<file path="src/rtl/booth_accumulator.sv">
// Sequential radix-2 Booth accumulator: adds or subtracts one shifted, sign-extended
// multiplicand per cycle from the encoder's x/z digit flags, with a start/busy/done handshake.
module booth_accumulator #(
  parameter int unsigned WIDTH = 4
) (
  input  logic                 clk,
  input  logic                 rst_n,
  input  logic                 start,
  input  logic [WIDTH-1:0]     mr,
  input  logic [WIDTH-1:0]     x,
  input  logic [WIDTH-1:0]     z,
  output logic                 busy,
  output logic                 done,
  output logic [2*WIDTH-1:0]   product
);

  localparam int unsigned PW = 2 * WIDTH;
  localparam int unsigned CW = (WIDTH > 1) ? $clog2(WIDTH) : 1;

  typedef enum logic [1:0] {IDLE, RUN, DONE} state_t;

  state_t           state_q, state_d;
  logic [CW-1:0]    cnt_q, cnt_d;
  logic [WIDTH-1:0] mr_q, mr_d;
  logic [WIDTH-1:0] x_q, x_d;
  logic [WIDTH-1:0] z_q, z_d;
  logic [PW-1:0]    acc_q, acc_d;
  logic             busy_q, busy_d;
  logic             done_q, done_d;
  logic [PW-1:0]    pp_c;

  // Partial product for the current digit position
  assign pp_c = {{WIDTH{mr_q[WIDTH-1]}}, mr_q} << cnt_q;

  always_ff @(posedge clk or negedge rst_n) begin
    if (!rst_n) begin
      state_q <= IDLE;
      cnt_q   <= '0;
      mr_q    <= '0;
      x_q     <= '0;
      z_q     <= '0;
      acc_q   <= '0;
      busy_q  <= 1'b0;
      done_q  <= 1'b0;
    end else begin
      state_q <= state_d;
      cnt_q   <= cnt_d;
      mr_q    <= mr_d;
      x_q     <= x_d;
      z_q     <= z_d;
      acc_q   <= acc_d;
      busy_q  <= busy_d;
      done_q  <= done_d;
    end
  end

  always_comb begin
    state_d = state_q;
    cnt_d   = cnt_q;
    mr_d    = mr_q;
    x_d     = x_q;
    z_d     = z_q;
    acc_d   = acc_q;
    busy_d  = 1'b0;
    done_d  = 1'b0;

    case (state_q)
      IDLE: begin
        if (start) begin
          mr_d    = mr;
          x_d     = x;
          z_d     = z;
          acc_d   = '0;
          cnt_d   = '0;
          state_d = RUN;
        end
      end
      RUN: begin
        // z gates the digit, so an x flag without z contributes nothing
        if (z_q[cnt_q]) begin
          acc_d = x_q[cnt_q] ? (acc_q - pp_c) : (acc_q + pp_c);
        end
        cnt_d = cnt_q + CW'(1);
        if (cnt_q == CW'(WIDTH - 1)) begin
          state_d = DONE;
        end
      end
      DONE: begin
        state_d = IDLE;
      end
      default: begin
        state_d = IDLE;
      end
    endcase

    // Registered flags track the state being entered
    busy_d = (state_d != IDLE);
    done_d = (state_d == DONE);
  end

  assign busy    = busy_q;
  assign done    = done_q;
  assign product = acc_q;

endmodule
</file>
<file path="config.mk">
export PLATFORM = ihp-sg13g2
export DESIGN_NAME = booth_accumulator
export DESIGN_NICKNAME = d
export VERILOG_FILES = /design/src/rtl/booth_accumulator.sv
export SDC_FILE = /design/constraint.sdc
export NUM_CORES = 1
export LEC_CHECK = 0
export BUFFER_PORTS_ARGS = -buffer_cell sg13g2_buf_2
export CORE_AREA = 30 30 106 109
export DETAILED_ROUTE_END_ITERATION = 8
export DIE_AREA = 0 0 136 139
export PLACE_DENSITY = 0.81
export SLEW_MARGIN = 20
export SYNTH_ARGS = -nofsm -noshare
export SYNTH_HDL_FRONTEND = slang
export SYNTH_SLANG_ARGS = --single-unit
</file>
<file path="constraint.sdc">
create_clock -name clk -period 2.8 [get_ports clk]
set_input_delay 0.28 -clock clk [delete_from_list [all_inputs] [get_ports clk]]
set_output_delay 0.28 -clock clk [all_outputs]
set_load 0.005 [all_outputs]
</file>
<file path="ihp-sg13g2_excerpts/config.mk">
# From ihp-sg13g2/config.mk (excerpt)
# A value set with ?= is a default, which the design's own settings replace.
export DONT_USE_CELLS += \
sg13g2_lgcp_1 \
sg13g2_sighold \
sg13g2_slgcp_1 \
sg13g2_dfrbp_2
export CORE_MARGIN ?= 17.5
export PLACE_DENSITY ?= 0.65
export MIN_ROUTING_LAYER    ?= Metal2
export MAX_ROUTING_LAYER    ?= Metal5
</file>
<file path="ihp-sg13g2_excerpts/tech.lef">
# From ihp-sg13g2/lef/sg13g2_tech.lef (excerpt)
LAYER Metal1
  TYPE ROUTING ;
  DIRECTION HORIZONTAL ;
  PITCH 0.42 ;
  WIDTH 0.16 ;
END Metal1
LAYER Metal2
  TYPE ROUTING ;
  DIRECTION VERTICAL ;
  PITCH 0.48 ;
  WIDTH 0.20 ;
END Metal2
LAYER Metal3
  TYPE ROUTING ;
  DIRECTION HORIZONTAL ;
  PITCH 0.42 ;
  WIDTH 0.20 ;
END Metal3
LAYER Metal4
  TYPE ROUTING ;
  DIRECTION VERTICAL ;
  PITCH 0.48 ;
  WIDTH 0.20 ;
END Metal4
LAYER Metal5
  TYPE ROUTING ;
  DIRECTION HORIZONTAL ;
  PITCH 0.42 ;
  WIDTH 0.20 ;
END Metal5
# From ihp-sg13g2/lef/sg13g2_stdcell.lef (excerpt)
SITE CoreSite
  CLASS CORE ;
  SIZE 0.48 BY 3.78 ;
END CoreSite
</file>
<file path="ihp-sg13g2_excerpts/setRC.tcl">
# From ihp-sg13g2/setRC.tcl (excerpt)
# kohm/um and pF/um, for estimates until the routed wires are extracted.
set_layer_rc -layer Metal2 -resistance 2.53519E-03 -capacitance 1.69121E-04
set_layer_rc -layer Metal3 -resistance 1.54329E-03 -capacitance 1.82832E-04
set_layer_rc -layer Metal4 -resistance 6.31424E-04 -capacitance 1.66454E-04
set_layer_rc -layer Metal5 -resistance 6.84051E-04 -capacitance 8.57431E-05
set_wire_rc -signal -resistance 2.07259E-03 -capacitance 1.73072E-04
set_wire_rc -clock -resistance 2.48603E-03 -capacitance 1.44812E-04
</file>
<file path="ihp-sg13g2_excerpts/cells.lib">
/* Parts of the Liberty data used for synthesis and timing (excerpt, values as in the source). It
   holds, for a selection of cell families, the type with the most total area after synthesis of the
   first run. Some cells of the worst setup path after layout of the first run are included. Delay
   tables are given for some arcs of that path, cut to the rows and columns near its slews and
   loads. Of an arc's conditions, only those that set its delay on the path are kept. Everything
   else is left out. */
/* ihp-sg13g2/lib/sg13g2_stdcell_typ_1p20V_25C.lib */
library (sg13g2_stdcell_typ_1p20V_25C) {
  delay_model : table_lookup;
  capacitive_load_unit (1,pf);
  leakage_power_unit : "1pW";
  time_unit : "1ns";
  voltage_unit : "1V";
  nom_temperature : 25;
  nom_voltage : 1.2;
  operating_conditions (sg13g2_stdcell_typ_1p20V_25C) {
    process : 1;
    temperature : 25;
    voltage : 1.2;
  }
  lu_table_template (TIMING_DELAY_7x7ds1) {
    variable_1 : input_net_transition;
    variable_2 : total_output_net_capacitance;
  }
  cell (sg13g2_a21oi_2) {
    area : 14.5152;
    pin (Y) {
      direction : "output";
      function : "!((A1*A2)+B1)";
      timing () {
        related_pin : "A1";
        timing_sense : negative_unate;
        timing_type : combinational;
        cell_rise (TIMING_DELAY_7x7ds1) {
          index_1 ("0.0186, 0.0966");
          index_2 ("0.001, 0.0468, 0.078");
          values ( \
            "0.0426892, 0.17852, 0.269002", \
            "0.0672979, 0.210893, 0.301835" \
          );
        }
      }
    }
    pin (A1) {
      direction : "input";
      capacitance : 0.00581304;
    }
    pin (A2) {
      direction : "input";
      capacitance : 0.00608028;
    }
    pin (B1) {
      direction : "input";
      capacitance : 0.00564011;
    }
  }
  cell (sg13g2_buf_1) {
    area : 7.2576;
    pin (X) {
      direction : "output";
      function : "A";
      timing () {
        related_pin : "A";
        timing_sense : positive_unate;
        timing_type : combinational;
        cell_rise (TIMING_DELAY_7x7ds1) {
          index_1 ("0.0966, 0.174");
          index_2 ("0.001, 0.0234, 0.039, 0.0648");
          values ( \
            "0.0829743, 0.149228, 0.192875, 0.26469", \
            "0.103788, 0.170779, 0.214343, 0.286279" \
          );
        }
      }
    }
    pin (A) {
      direction : "input";
      capacitance : 0.00226339;
    }
  }
  cell (sg13g2_dfrbpq_1) {
    area : 48.9888;
    cell_leakage_power : 510.516;
    pin (Q) {
      direction : "output";
      function : "IQ";
      timing () {
        related_pin : "CLK";
        timing_sense : non_unate;
        timing_type : rising_edge;
        cell_rise (TIMING_DELAY_7x7ds1) {
          index_1 ("0.0186, 0.0966");
          index_2 ("0.039, 0.0648, 0.108");
          values ( \
            "0.264872, 0.336742, 0.456284", \
            "0.303134, 0.374646, 0.494267" \
          );
        }
      }
    }
    pin (CLK) {
      direction : "input";
      capacitance : 0.00276968;
    }
    pin (D) {
      direction : "input";
      capacitance : 0.00141962;
    }
    pin (RESET_B) {
      direction : "input";
      capacitance : 0.00508666;
    }
    ff (IQ,IQN) {
      clear : "RESET_B'";
      clocked_on : "CLK";
      next_state : "D";
    }
  }
  cell (sg13g2_mux2_1) {
    area : 18.144;
    cell_leakage_power : 246.339;
    pin (X) {
      direction : "output";
      function : "(!S*A0)+(S*A1)";
      timing () {
        related_pin : "S";
        timing_sense : negative_unate;
        timing_type : combinational;
        when : "(A0 * !A1)";
        cell_fall (TIMING_DELAY_7x7ds1) {
          index_1 ("0.0966, 0.174");
          index_2 ("0.001, 0.0234, 0.039");
          values ( \
            "0.171992, 0.237997, 0.274246", \
            "0.193266, 0.259153, 0.295551" \
          );
        }
      }
    }
    pin (A0) {
      direction : "input";
      capacitance : 0.00278055;
    }
    pin (A1) {
      direction : "input";
      capacitance : 0.00288461;
    }
    pin (S) {
      direction : "input";
      capacitance : 0.00505031;
    }
  }
  cell (sg13g2_nor3_1) {
    area : 9.072;
    pin (Y) {
      direction : "output";
      function : "!(A+B+C)";
      timing () {
        related_pin : "B";
        timing_sense : negative_unate;
        timing_type : combinational;
        cell_fall (TIMING_DELAY_7x7ds1) {
          index_1 ("0.0186, 0.0966, 0.174");
          index_2 ("0.001, 0.0234");
          values ( \
            "0.0273602, 0.0768107", \
            "0.0555303, 0.123415", \
            "0.071386, 0.158705" \
          );
        }
      }
    }
    pin (A) {
      direction : "input";
      capacitance : 0.00301098;
    }
    pin (B) {
      direction : "input";
      capacitance : 0.00302226;
    }
    pin (C) {
      direction : "input";
      capacitance : 0.00289876;
    }
  }
  cell (sg13g2_o21ai_1) {
    area : 9.072;
    cell_leakage_power : 126.64;
    pin (Y) {
      direction : "output";
      function : "!((A1+A2)*B1)";
    }
    pin (A1) {
      direction : "input";
      capacitance : 0.00337155;
    }
    pin (A2) {
      direction : "input";
      capacitance : 0.0033406;
    }
    pin (B1) {
      direction : "input";
      capacitance : 0.00320963;
    }
  }
  cell (sg13g2_or4_1) {
    area : 14.5152;
    pin (X) {
      direction : "output";
      function : "(A+B+C+D)";
      timing () {
        related_pin : "A";
        timing_sense : positive_unate;
        timing_type : combinational;
        cell_fall (TIMING_DELAY_7x7ds1) {
          index_1 ("0.0186, 0.0966, 0.174");
          index_2 ("0.001, 0.0234");
          values ( \
            "0.186325, 0.273292", \
            "0.21251, 0.299456", \
            "0.231399, 0.318971" \
          );
        }
      }
    }
    pin (A) {
      direction : "input";
      capacitance : 0.00258785;
    }
    pin (B) {
      direction : "input";
      capacitance : 0.00249715;
    }
    pin (C) {
      direction : "input";
      capacitance : 0.00246439;
    }
    pin (D) {
      direction : "input";
      capacitance : 0.00238229;
    }
  }
}
</file>
# ---- After elaboration in Yosys (flattened, before gate mapping)
# Index checks and enable logic that the tools add are counted.
dict set report totals {
  regBits 26
  latchBits 0
  ram_bits 0
  mem_bits_ro 0
  input_bits 15
  output_inout_bits 10
  elab_cells 37
  n_memories 0
}
dict set report classes {
  addsub 3
  mul 0
  div 0
  magnitude_cmp 1
  eq_ne 5
  shifts 1
  n_mux 13
  bitwise_logic 0
  n_reduce_logical 6
}
# operator n
set ops {}
lappend ops {{$mux 8} 3}
lappend ops {{$pmux 8 s2} 1}
lappend ops {{$add 8x8->8} 1}
lappend ops {{$pmux 2 s2} 2}
lappend ops {{$shl 8x2->8} 1}
lappend ops {{$sub 8x8->8} 1}
lappend ops {{$mux 2} 3}
lappend ops {{$bmux 1 s2} 2}
lappend ops {{$eq 2x2->1 const B} 2}
lappend ops {{$ne 2x2->1 const B} 2}
lappend ops {{$reduce_and 2->1} 2}
lappend ops {{$reduce_bool 2->1} 2}
lappend ops {{$lt 2x3->1 const B} 1}
lappend ops {{$reduce_and 3->1} 1}
lappend ops {{$add 2x1->2 const B} 1}
lappend ops {{$eq 2x1->1 const B} 1}
lappend ops {{$logic_not 2->1} 1}
lappend ops {{$mux 1} 2}

# ---- Logic depth before layout (Yosys ltp)
# Gate-level depths: netlist of the first run.
dict set report depth {
  word_depth 5
  ltp_mapped 13
  mapped_depth_nobuf 11
}

# ---- Worst setup path before layout of the first run
# Ideal clock, no wire load.
dict set report synth_timing {
  path_type {register to register}
  start {reg cnt_q[0]}
  end {reg acc_q[7], in the netlist product[7]}
  arrival_time_ns 1.693
  path_slack_ns 0.986
  stages_incl_launch_ff 13
  n_path_buf 2
  cell_sequence {dfrbpq_1 > buf_8 > mux4_1 > buf_8 > a21o_2 > xnor2_1 > nor3_1 > or4_1 > a221oi_1 > or2_2 > a21oi_1 > or4_1 > a21oi_2}
}
dict set report synth_via {
  elab_chain_len 5
  elab_cells_between_ends 12
  cone_classes {2 x add/sub; 1 x eq/ne; 1 x shift; 7 x mux; 1 x reduce/logical}
}
# item line
set synth_rtl {}
lappend synth_rtl {{start: declaration} 23} ;# logic [CW-1:0] cnt_q, cnt_d;
lappend synth_rtl {{start signal: assignment} 47} ;# cnt_q <= cnt_d;
lappend synth_rtl {{$shl 8x2->8 / $bmux 1 s2 (equally long branches)} {33, 81}}
lappend synth_rtl {{$add 8x8->8, or another cell as far along} 81} ;# acc_d = x_q[cnt_q] ? (acc_q - pp_c) : (acc_q + pp_c);
lappend synth_rtl {{$mux 8} 81}
lappend synth_rtl {{$mux 8} 80} ;# if (z_q[cnt_q]) begin
lappend synth_rtl {{$pmux 8 s2} 67} ;# case (state_q)
lappend synth_rtl {{end signal: assignment} 42} ;# acc_q <= '0;
lappend synth_rtl {{end signal: assignment} 51} ;# acc_q <= acc_d;
lappend synth_rtl {{end: declaration} 27} ;# logic [PW-1:0] acc_q, acc_d;
# Several ways; a longest one is shown, not always the timed one. The select of a mux whose other input is x is not followed.
# A chain may end at the register's enable or synchronous reset.

# ---- Final worst setup path of the first run
# Same ends and word-level chain as after synthesis.

# ---- Use of the excerpt's cells after synthesis of the first run
# lib_cell n total_area_um2
set synth_cell_usage {}
lappend synth_cell_usage {dfrbpq_1 25 1224.7}
lappend synth_cell_usage {o21ai_1 32 290.3}
lappend synth_cell_usage {mux2_1 10 181.4}
lappend synth_cell_usage {or4_1 5 72.6}
lappend synth_cell_usage {nor3_1 5 45.4}
lappend synth_cell_usage {buf_1 4 29.0}
lappend synth_cell_usage {a21oi_2 1 14.5}
lappend synth_cell_usage {{types not in the excerpt (26)} 145 1462.3}
lappend synth_cell_usage {total 227 3320.3}

# ---- Slew, load and delay along the final worst setup path of the first run
# Extracted parasitics: loads include the wires, and delays are computed at the effective capacitance, not at the whole load.
dict set report layout_path_start {
  path_type {register to register}
  launch_clock_arrival_ns 0.1913
}
# lib_cell arc edge_in_out wire_delay_in_ns input_slew_ns load_pF cell_delay_ns
set layout_path_arcs {}
lappend layout_path_arcs {dfrbpq_1 {CLK to Q} {rise to rise} 0.0000 0.0429 0.0393 0.2775}
lappend layout_path_arcs {buf_1 {A to X} {rise to rise} 0.0005 0.1645 0.0306 0.1882}
lappend layout_path_arcs {mux2_1 {S to X} {rise to fall} 0.0002 0.1310 0.0151 0.2229}
lappend layout_path_arcs {nor4_1 {B to Y} {fall to rise} 0.0001 0.0710 0.0042 0.1656}
lappend layout_path_arcs {nor3_1 {A to Y} {rise to fall} 0.0000 0.1390 0.0141 0.1137}
lappend layout_path_arcs {nand2_2 {A to Y} {fall to rise} 0.0001 0.0775 0.0235 0.0758}
lappend layout_path_arcs {nor3_1 {B to Y} {rise to fall} 0.0003 0.0741 0.0034 0.0541}
lappend layout_path_arcs {or4_1 {A to X} {fall to fall} 0.0000 0.0476 0.0189 0.2655}
lappend layout_path_arcs {a221oi_1 {C1 to Y} {fall to rise} 0.0001 0.0958 0.0073 0.1371}
lappend layout_path_arcs {or2_2 {A to X} {rise to rise} 0.0000 0.1594 0.0141 0.1524}
lappend layout_path_arcs {a21oi_1 {B1 to Y} {rise to fall} 0.0000 0.0456 0.0032 0.0357}
lappend layout_path_arcs {or4_1 {B to X} {fall to fall} 0.0000 0.0451 0.0063 0.2109}
lappend layout_path_arcs {a21oi_2 {A1 to Y} {fall to rise} 0.0000 0.0513 0.0036 0.0610}
dict set report layout_capture {
  arrival_time_ns 2.1532
  t_required_ns 2.8800
  path_slack_ns 0.7269
}

==> results.ini, run 1 <==
[outcome]
status=finished, final reports clean

[placement]
dp_hpwl_um=4700
port_buffers=24
preCtsSetupSlack_ns=0.738
dpl_cell_area_um2=3460
place_congestion=0.481

[routing]
vias_per_cell=6.21
metal2_length_um=3140
drt_iter0_drc=86
drc=0
dr.pass1.iters=4
num_vias=1622
wl_metal4_um=207
wl_metal3_um=2520
wirelength_um=5870
wl_per_cell_um=22.5
ant_nets=0

[layout]
register_area_um2=1220
final_cell_area_um2=3550
final_nets=275
syn2layout_area_growth_pct=6.83
final_common_cell=o21ai_1
final_cell_mix=o21ai_1, nand2_1, dfrbpq_1
drive_gt1_share_pct=12.6
fillers=299
multi_input_area_um2=1820
diodes=0

[die]
core_area_um2=5700
rows=20
dieHeight_um=139
die_w_um=136
ios=25
taps=0
start_util_pct=58.3
fp.dieArea_um2=18900

[hold_path]
hold_class=input pin to flip-flop

[timing]
tightest_slew_ns=0.299
rsz0062_at_grt=false
clock_skew_ns=0.00620
drv_fanout=0
relSlewSlack_pct=88.1
whs_ns=0.238
hold_viol=0
finalSetupTns_ns=0
max_freq_mhz=482
setup_viol=0
setup_ws_ns=0.727
fin_crit_ns=2.07
min_period_over_period_pct=74.0
slew_viol_final=0

[clock_tree]
cts_hold_buf=0
cts_max_level=2
post_cts.repair.setup_buffers=0
clock_sinks=25
clk-insertion-delay-late_ns=0.20
cts-root-buf=buf_4
clk_path_buf_depth=2
tritoncts=done
clk_pin_slew_ns=0.05
cts_buffers=5
post_cts_resized=0

[worst_setup_path]
cp.arrival_ns=2.15
slowest_stage=dfrbpq_1
cp.required_ns=2.88
slowest_delay_ns=0.28
cp_cell_sequence=buf_1 -> mux2_1 -> nor4_1 -> nor3_1 -> nand2_2 -> nor3_1 -> or4_1 -> a221oi_1 -> or2_2 -> a21oi_1 -> or4_1 -> a21oi_2
endpoint_kind=flip-flop
crit_fanout=8
worstSetupStartpointType=flip-flop
crit_type=flip-flop to flip-flop

[global_route]
grt_overflow=0
grt_first_pass_wirelength_um=9680
track_usage_pct=4.42
grt_max_degree=9
antenna_found_initial=0
grt_pass1_vias=1620

[job]
maxCapViolations=0

[logic_synthesis]
syn_inst=227
yosys_warnings=1
synth-seq-cells=25
synthMuxAreaShare_pct=7.76
syn_avg_cell_area_um2=14.6
synthDistinctLibCells=33
ys.flop_type=dfrbpq_1
synth_xor_area_share_pct=4.81
synth_nets=242
yosys.area_share.simple_pct=23.2
synth_area_um2=3320
synth_compound_area_share_pct=19.0
synth_comb_area_leader=simple AND/OR/NAND/NOR gates
ys_seq_area_share_pct=36.9

## cell families after synthesis
kind of cell,after synthesis
simple gates,86
flops,25
mux,12
buf+inv,29
xor+xnor,11
compound gates,64
## cell usage after synthesis (3+ instances only)
cell type | n | share of area (%)
dfrbpq_1 | 25 | 37
nor4_1 | 6 | 2.0
nor2_1 | 13 | 2.8
xnor2_1 | 7 | 3.1
nor2b_1 | 4 | 1.1
mux2_1 | 10 | 5.5
nand3_1 | 7 | 1.9
a21o_1 | 7 | 2.7
buf_1 | 4 | 0.87
or4_1 | 5 | 2.2
nand2_1 | 25 | 5.5
a21oi_1 | 19 | 5.2
buf_2 | 3 | 0.82
nor3_1 | 5 | 1.4
buf_8 | 5 | 3.6
or2_1 | 4 | 1.1
nand2b_1 | 3 | 0.82
inv_1 | 16 | 2.6
xor2_1 | 4 | 1.7
o21ai_1 | 32 | 8.7
and2_1 | 6 | 1.6
## per-layer routing
metal / up-vias / global-route usage (%) / share of wire, %
Metal5: - / 0 / 0
Metal2: 690 / 11.3 / 53
Metal3: 46 / 6.74 / 43
Metal4: 0 / 0.0237 / 3.5
Metal1: 886 / - / -
## registers in the layout (all words and copies together), names as in the netlist
signal,count
done,1
busy,1
mr_q,4
z_q,4
cnt_q,2
state_q,1
x_q,4
product,8
## stage by stage
step,utilization (%),std cells
4_1_cts,62.3,261
3_3_place_gp,60.7,253
6_report,62.3,261
5_1_grt,62.3,261
3_5_place_dp,60.7,253
2_1_floorplan,-,227
## path summary, 6_finish.rpt
path | slack, ns | from | end | depth (start not counted)
min in group asynchronous | 0.30 | rst_n | z_q[2]$_DFFE_PN0P_ | 1
worst max register to register | 0.73 | cnt_q[0]$_DFFE_PN0P_ | product[7]$_DFFE_PN0P_ | 12
worst min-delay path | 0.24 | x[0] | x_q[0]$_DFFE_PN0P_ | 3
worst min register to register | 0.32 | z_q[1]$_DFFE_PN0P_ | z_q[1]$_DFFE_PN0P_ | 1
worst max-delay path | 0.73 | cnt_q[0]$_DFFE_PN0P_ | product[7]$_DFFE_PN0P_ | 12
max in group asynchronous | 2.01 | rst_n | product[3]$_DFFE_PN0P_ | 3
## area by class of cell
type / instances / area share (%)
multi-input combinational: 173 / 51.3
sequential: 25 / 34.5
timing repair buffer: 39 / 9.21
inverter: 16 / 2.46
clock buffer: 5 / 2.05
clock inverter: 3 / 0.460
## critical path, delay by kind of cell, from the launching register on
family          cells  cell delay, ns
simple gates        7            1.04
mux                 1            0.22
compound gates      3            0.24
buf+inv             1            0.19
flops               1            0.28
Power of run 1 is not shown: default switching activity piles up to over one toggle a cycle in this logic, so the estimate is an artifact.
==> inputs of run 2 (changes only) <==
--- a/config.mk
+++ b/config.mk
@@ -6,10 +6,10 @@
 export NUM_CORES = 1
 export LEC_CHECK = 0
 export BUFFER_PORTS_ARGS = -buffer_cell sg13g2_buf_2
-export CORE_AREA = 30 30 106 109
+export CORE_AREA = 30 30 107 110
 export DETAILED_ROUTE_END_ITERATION = 8
-export DIE_AREA = 0 0 136 139
-export PLACE_DENSITY = 0.81
+export DIE_AREA = 0 0 137 140
+export PLACE_DENSITY = 0.79
 export SLEW_MARGIN = 20
 export SYNTH_ARGS = -nofsm -noshare
 export SYNTH_HDL_FRONTEND = slang
==> constraint.sdc (replaced) <==
create_clock -name clk -period 2.2 [get_ports clk]
set_input_delay 0.22 -clock clk [delete_from_list [all_inputs] [get_ports clk]]
set_output_delay 0.22 -clock clk [all_outputs]
set_load 0.005 [all_outputs]
==> run 2 against run 1 <==
  * First-iteration DRC count fell by 4.7%
  * Design area rose by 0.87%
  * Cell count rose by 1.5%
  * Via count rose by 2.2%
  * Register-to-register slack got worse by 0.58 ns
  * Critical endpoint unchanged
==> results.ini, run 2 (synthesized netlist as in run 1, its figures left out) <==
[timing]
setup_viol=0
finalSetupTns_ns=0
clock_skew_ns=0.00965
rsz0062_at_grt=false
min_period_over_period_pct=93.5
drv_fanout=0
setup_ws_ns=0.142
max_freq_mhz=486
fin_crit_ns=2.06
tightest_slew_ns=0.313
relSlewSlack_pct=87.5
hold_viol=0
slew_viol_final=0

[global_route]
grt_first_pass_wirelength_um=10000
grt_pass1_vias=1635
antenna_found_initial=0
grt_max_degree=9
grt_overflow=0
track_usage_pct=4.49

[die]
die_w_um=137
core_area_um2=6060
rows=21
dieHeight_um=140
taps=0
fp.dieArea_um2=19200
ios=25
start_util_pct=54.8

[layout]
multi_input_area_um2=1820
syn2layout_area_growth_pct=7.76
final_nets=279
register_area_um2=1220
final_cell_mix=o21ai_1, nand2_1, dfrbpq_1, buf_2
final_cell_area_um2=3580
final_common_cell=o21ai_1
drive_gt1_share_pct=12.8
fillers=337
diodes=0
largest_reg_flops=8

[clock_tree]
clk_path_buf_depth=2
tritoncts=done
post_cts.repair.setup_buffers=0
post_cts_resized=0
clock_sinks=25
cts-root-buf=buf_4
cts_max_level=2
clk-insertion-delay-late_ns=0.20
clk_pin_slew_ns=0.05
cts_buffers=5
cts_hold_buf=0

[routing]
drt_iter0_drc=82
dr.pass1.iters=4
wl_per_cell_um=23.8
wirelength_um=6310
ant_nets=0
vias_per_cell=6.25
drc=0
num_vias=1657

[outcome]
status=finished, final reports clean

[placement]
place_congestion=0.501
dpl_cell_area_um2=3490
preCtsSetupSlack_ns=0.204
port_buffers=24
dp_hpwl_um=5040

[worst_setup_path]
endpoint_kind=flip-flop
crit_fanout=7
cp.arrival_ns=2.14
crit_type=flip-flop to flip-flop
worstSetupStartpointType=flip-flop
cp.required_ns=2.28

[hold_path]
hold_class=input pin to flip-flop

[job]
maxCapViolations=0

run 2: cell count changes in the layout (fill, tap and decap cells not counted):
cell / before / now
buf_2: 24 / 25
buf_1: 15 / 18
run 2: worst max-delay path, stage by stage, from the launching register on:
cell	delay, ns
dfrbpq_1	0.22
buf_1	0.15
mux2_1	0.22
nor4_1	0.17
nor3_1	0.12
nand2_2	0.08
a221oi_1	0.11
or4_1	0.24
a221oi_1	0.15
or2_2	0.16
a21oi_1	0.04
or4_1	0.22
a21oi_2	0.06
run 2: final cells by class:
type                            count  share of cell area [%]
Timing Repair Buffer               43                    9.99
Inverter                           16                    2.43
Multi-Input combinational cell    173                    50.9
Clock buffer                        5                    2.03
Sequential cell                    25                    34.2
Clock inverter                      3                   0.456
run 2: through the flow:
stage	util [%]	cells	hold WS, ns
global placement	57.6	257	0.308
CTS	59.1	265	0.168
floorplan	-	227	0.299
detailed placement	57.6	257	0.312
finish	59.1	265	0.177
global route	59.1	265	0.170
run 2: layer usage:
metal / vias up / global-route usage [%] / wire length (um)
Metal1: 885 / - / -
Metal2: 730 / 11.3 / 3270
Metal3: 42 / 7.09 / 2820
Metal4: 0 / 0.0476 / 218
Metal5: - / 0 / 0
run 2: worst paths after layout:
kind	slack, ns	endpoint	startpoint	depth (start not counted)
min in group asynchronous	0.23	x_q[2]$_DFFE_PN0P_	rst_n	1
min reg2reg	0.32	z_q[2]$_DFFE_PN0P_	z_q[2]$_DFFE_PN0P_	1
min	0.18	mr_q[2]$_DFFE_PN0P_	mr[2]	3
max reg2reg	0.14	product[7]$_DFFE_PN0P_	cnt_q[0]$_DFFE_PN0P_	12
max in group asynchronous	1.48	z_q[3]$_DFFE_PN0P_	rst_n	3
max	0.14	product[7]$_DFFE_PN0P_	cnt_q[0]$_DFFE_PN0P_	12
Power of run 2 is left out for the same reason.
==> inputs of run 3 (changes only) <==
--- a/config.mk
+++ b/config.mk
@@ -5,10 +5,12 @@
 export SDC_FILE = /design/constraint.sdc
 export NUM_CORES = 1
 export LEC_CHECK = 0
+export ABC_AREA = 1
 export BUFFER_PORTS_ARGS = -buffer_cell sg13g2_buf_2
-export CORE_AREA = 30 30 107 110
+export CORE_AREA = 30 30 102 105
+export CTS_BUF_LIST = sg13g2_buf_16
 export DETAILED_ROUTE_END_ITERATION = 8
-export DIE_AREA = 0 0 137 140
+export DIE_AREA = 0 0 132 135
 export PLACE_DENSITY = 0.79
 export SLEW_MARGIN = 20
 export SYNTH_ARGS = -nofsm -noshare
==> constraint.sdc (replaced) <==
create_clock -name clk -period 2.1 [get_ports clk]
set_input_delay 0.21 -clock clk [delete_from_list [all_inputs] [get_ports clk]]
set_output_delay 0.21 -clock clk [all_outputs]
set_load 0.005 [all_outputs]
==> run 3 against run 2 <==
  * Area after synthesis fell by 14%
  * Global-route usage fell by 0.60 points
  * Routed wire length fell by 23%
  * Critical path depth rose by 8
  * Core utilization rose by 5.2 points
  * Via count fell by 21%
  * Count of clock-buffer cells in the layout did not move
  * Design area fell by 7.8%
  * Critical endpoint unchanged
  * Sequential cell count did not move
  * First-iteration DRC count fell by 32%
==> results.ini, run 3 <==
[timing]
min_period_over_period_pct=87.9
tightest_slew_ns=0.331
slew_viol_final=0
relSlewSlack_pct=86.8
hold_viol=0
drv_fanout=0
finalSetupTns_ns=0
rsz0062_at_grt=false
clock_skew_ns=0.00223
setup_viol=0
max_freq_mhz=542
fin_crit_ns=1.85

[logic_synthesis]
synth_area_um2=2850
yosys-top-cells-area=dfrbpq_1, nand2_1, a21oi_1
synth-seq-cells=25
synth.most_common_cell=dfrbpq_1
yosys_warnings=1
synthTopCellsByCount=dfrbpq_1, inv_1, nand2_1
ys.flop_type=dfrbpq_1
syn_inst=199
ys_seq_area_share_pct=43.0
synthDistinctLibCells=26
yosysTopAreaCellShare_pct=43.0
syn_avg_cell_area_um2=14.3
yosysTopAreaCell=dfrbpq_1
synth_nets=214

[worst_setup_path]
endpoint_kind=flip-flop
worstPathBufferInverterCount=1
crit_type=flip-flop to flip-flop
cp.arrival_ns=1.86
ff2ff_path_depth=20
cp-endpoint=product[7]$_DFFE_PN0P_
slowest_delay_ns=0.24
worstSetupStartpointType=flip-flop
worst-path-stages=20
rrSetupSlack_ns=0.25
cp_cell_sequence=buf_1 -> nor2_1 -> a21oi_1 -> nand2_1 -> nand2b_1 -> nand2_1 -> nand2_2 -> nand2_2 -> nand2_2 -> xnor2_1 -> nand3_1 -> nand2_2 -> nand2_2 -> nand2_2 -> nand2_2 -> nand2_2 -> nand2_2 -> nand3_1 -> nand3_1 -> nand2_1
cp-startpoint=cnt_q[0]$_DFFE_PN0P_
slowest_stage=dfrbpq_1
timing.rr.end=product[7]$_DFFE_PN0P_
cp.required_ns=2.12
r2r-start=cnt_q[0]$_DFFE_PN0P_
crit_fanout=8
crit_top_cell=nand2_2
path_delay_family=simple AND/OR/NAND/NOR gates

[layout]
final_common_cell=inv_1
register_area_um2=1220
diodes=0
multi_input_area_um2=1380
final_cell_mix=inv_1, dfrbpq_1, buf_2
largest_reg_flops=8
drive_gt1_share_pct=21.9
syn2layout_area_growth_pct=15.8
fillers=272
final_nets=251

[job]
maxCapViolations=0

[routing]
wl_per_cell_um=20.5
vias_per_cell=5.51
metal2_length_um=2530
wirelength_um=4860
drc=0
drt_iter0_drc=56
wl_metal4_um=108
dr.pass1.iters=4
ant_nets=0
num_vias=1306
wl_metal3_um=2230

[die]
core_area_um2=5140
rows=19
ios=25
fp.dieArea_um2=17800
dieHeight_um=135
taps=0
start_util_pct=55.5
die_w_um=132

[global_route]
antenna_found_initial=0
grt_max_degree=9
grt_pass1_vias=1301
grt_overflow=0
grt_first_pass_wirelength_um=7750
track_usage_pct=3.89

[clock_tree]
clk_path_buf_depth=2
clk_pin_slew_ns=0.02
cts_buffers=5
post_cts_resized=0
cts_max_level=2
post_cts.repair.setup_buffers=0
tritoncts=done
clock_sinks=25
cts-root-buf=buf_16
clk-insertion-delay-late_ns=0.14
cts_hold_buf=0

[placement]
port_buffers=24
dp_hpwl_um=3890
place_congestion=0.488

[hold_path]
hold_class=input pin to flip-flop

[outcome]
status=finished, final reports clean

[run 3: cell type report]
type | instances | area share [%]
clock buffers | 5 | 6.87
clock inverters | 3 | 0.495
flip-flops and latches | 25 | 37.1
inverters | 27 | 4.73
repair buffers | 35 | 9.07
multi-input cells | 142 | 41.7
[run 3: worst reg2reg max path: stages (launching register included)]
cell and delay, ns:
dfrbpq_1 0.24, buf_1 0.19, nor2_1 0.07, a21oi_1 0.14, nand2_1 0.08, nand2b_1 0.06
nand2_1 0.08, nand2_2 0.04, nand2_2 0.04, nand2_2 0.04, xnor2_1 0.10, nand3_1 0.14
nand2_2 0.06, nand2_2 0.05, nand2_2 0.04, nand2_2 0.05, nand2_2 0.04, nand2_2 0.06
nand3_1 0.05, nand3_1 0.08, nand2_1 0.05
[run 3: worst min-delay path by stage]
stage | from | to | slack, ns | cells past startpoint
floorplan | z_q[3]$_DFFE_PN0P_ | z_q[3]$_DFFE_PN0P_ | 0.27 | 2
global placement | z_q[3]$_DFFE_PN0P_ | z_q[3]$_DFFE_PN0P_ | 0.28 | 2
detailed placement | x_q[3]$_DFFE_PN0P_ | x_q[3]$_DFFE_PN0P_ | 0.30 | 2
CTS | mr[3] | mr_q[3]$_DFFE_PN0P_ | 0.24 | 3
global route | mr[1] | mr_q[1]$_DFFE_PN0P_ | 0.25 | 3
finish | mr[1] | mr_q[1]$_DFFE_PN0P_ | 0.25 | 3
[run 3: per-layer routing]
layer,part of all wire (%),vias up,GRT usage (%)
Metal5,0,-,0
Metal4,2.2,0,0
Metal3,46,21,6.41
Metal2,52,555,9.55
Metal1,-,730,-
[run 3: kinds of logic (layout without fill, tap and decap cells)]
family	Yosys count	after routing	share of synthesized area (%)
and+or+nand+nor	89	89	26.9
DFF	25	25	43.0
muxes	7	7	4.46
AOI/OAI and AO/OA	37	37	12.3
buffers and inverters	32	70	8.72
xor gates and xnor gates	9	9	4.58
[run 3: metrics by stage]
step                      worst slack, ns  area (um2)  hold slack, ns  cells  utilization [%]
after floorplan                     0.528        2850           0.269    199                -
after global placement              0.336        3060           0.282    229             59.5
after detailed placement            0.292        3060           0.299    229             59.5
after CTS                           0.287        3300           0.245    237             64.3
after global routing               0.0739        3300           0.248    237             64.3
final                               0.253        3300           0.251    237             64.3
Power of run 3 is left out for the same reason.
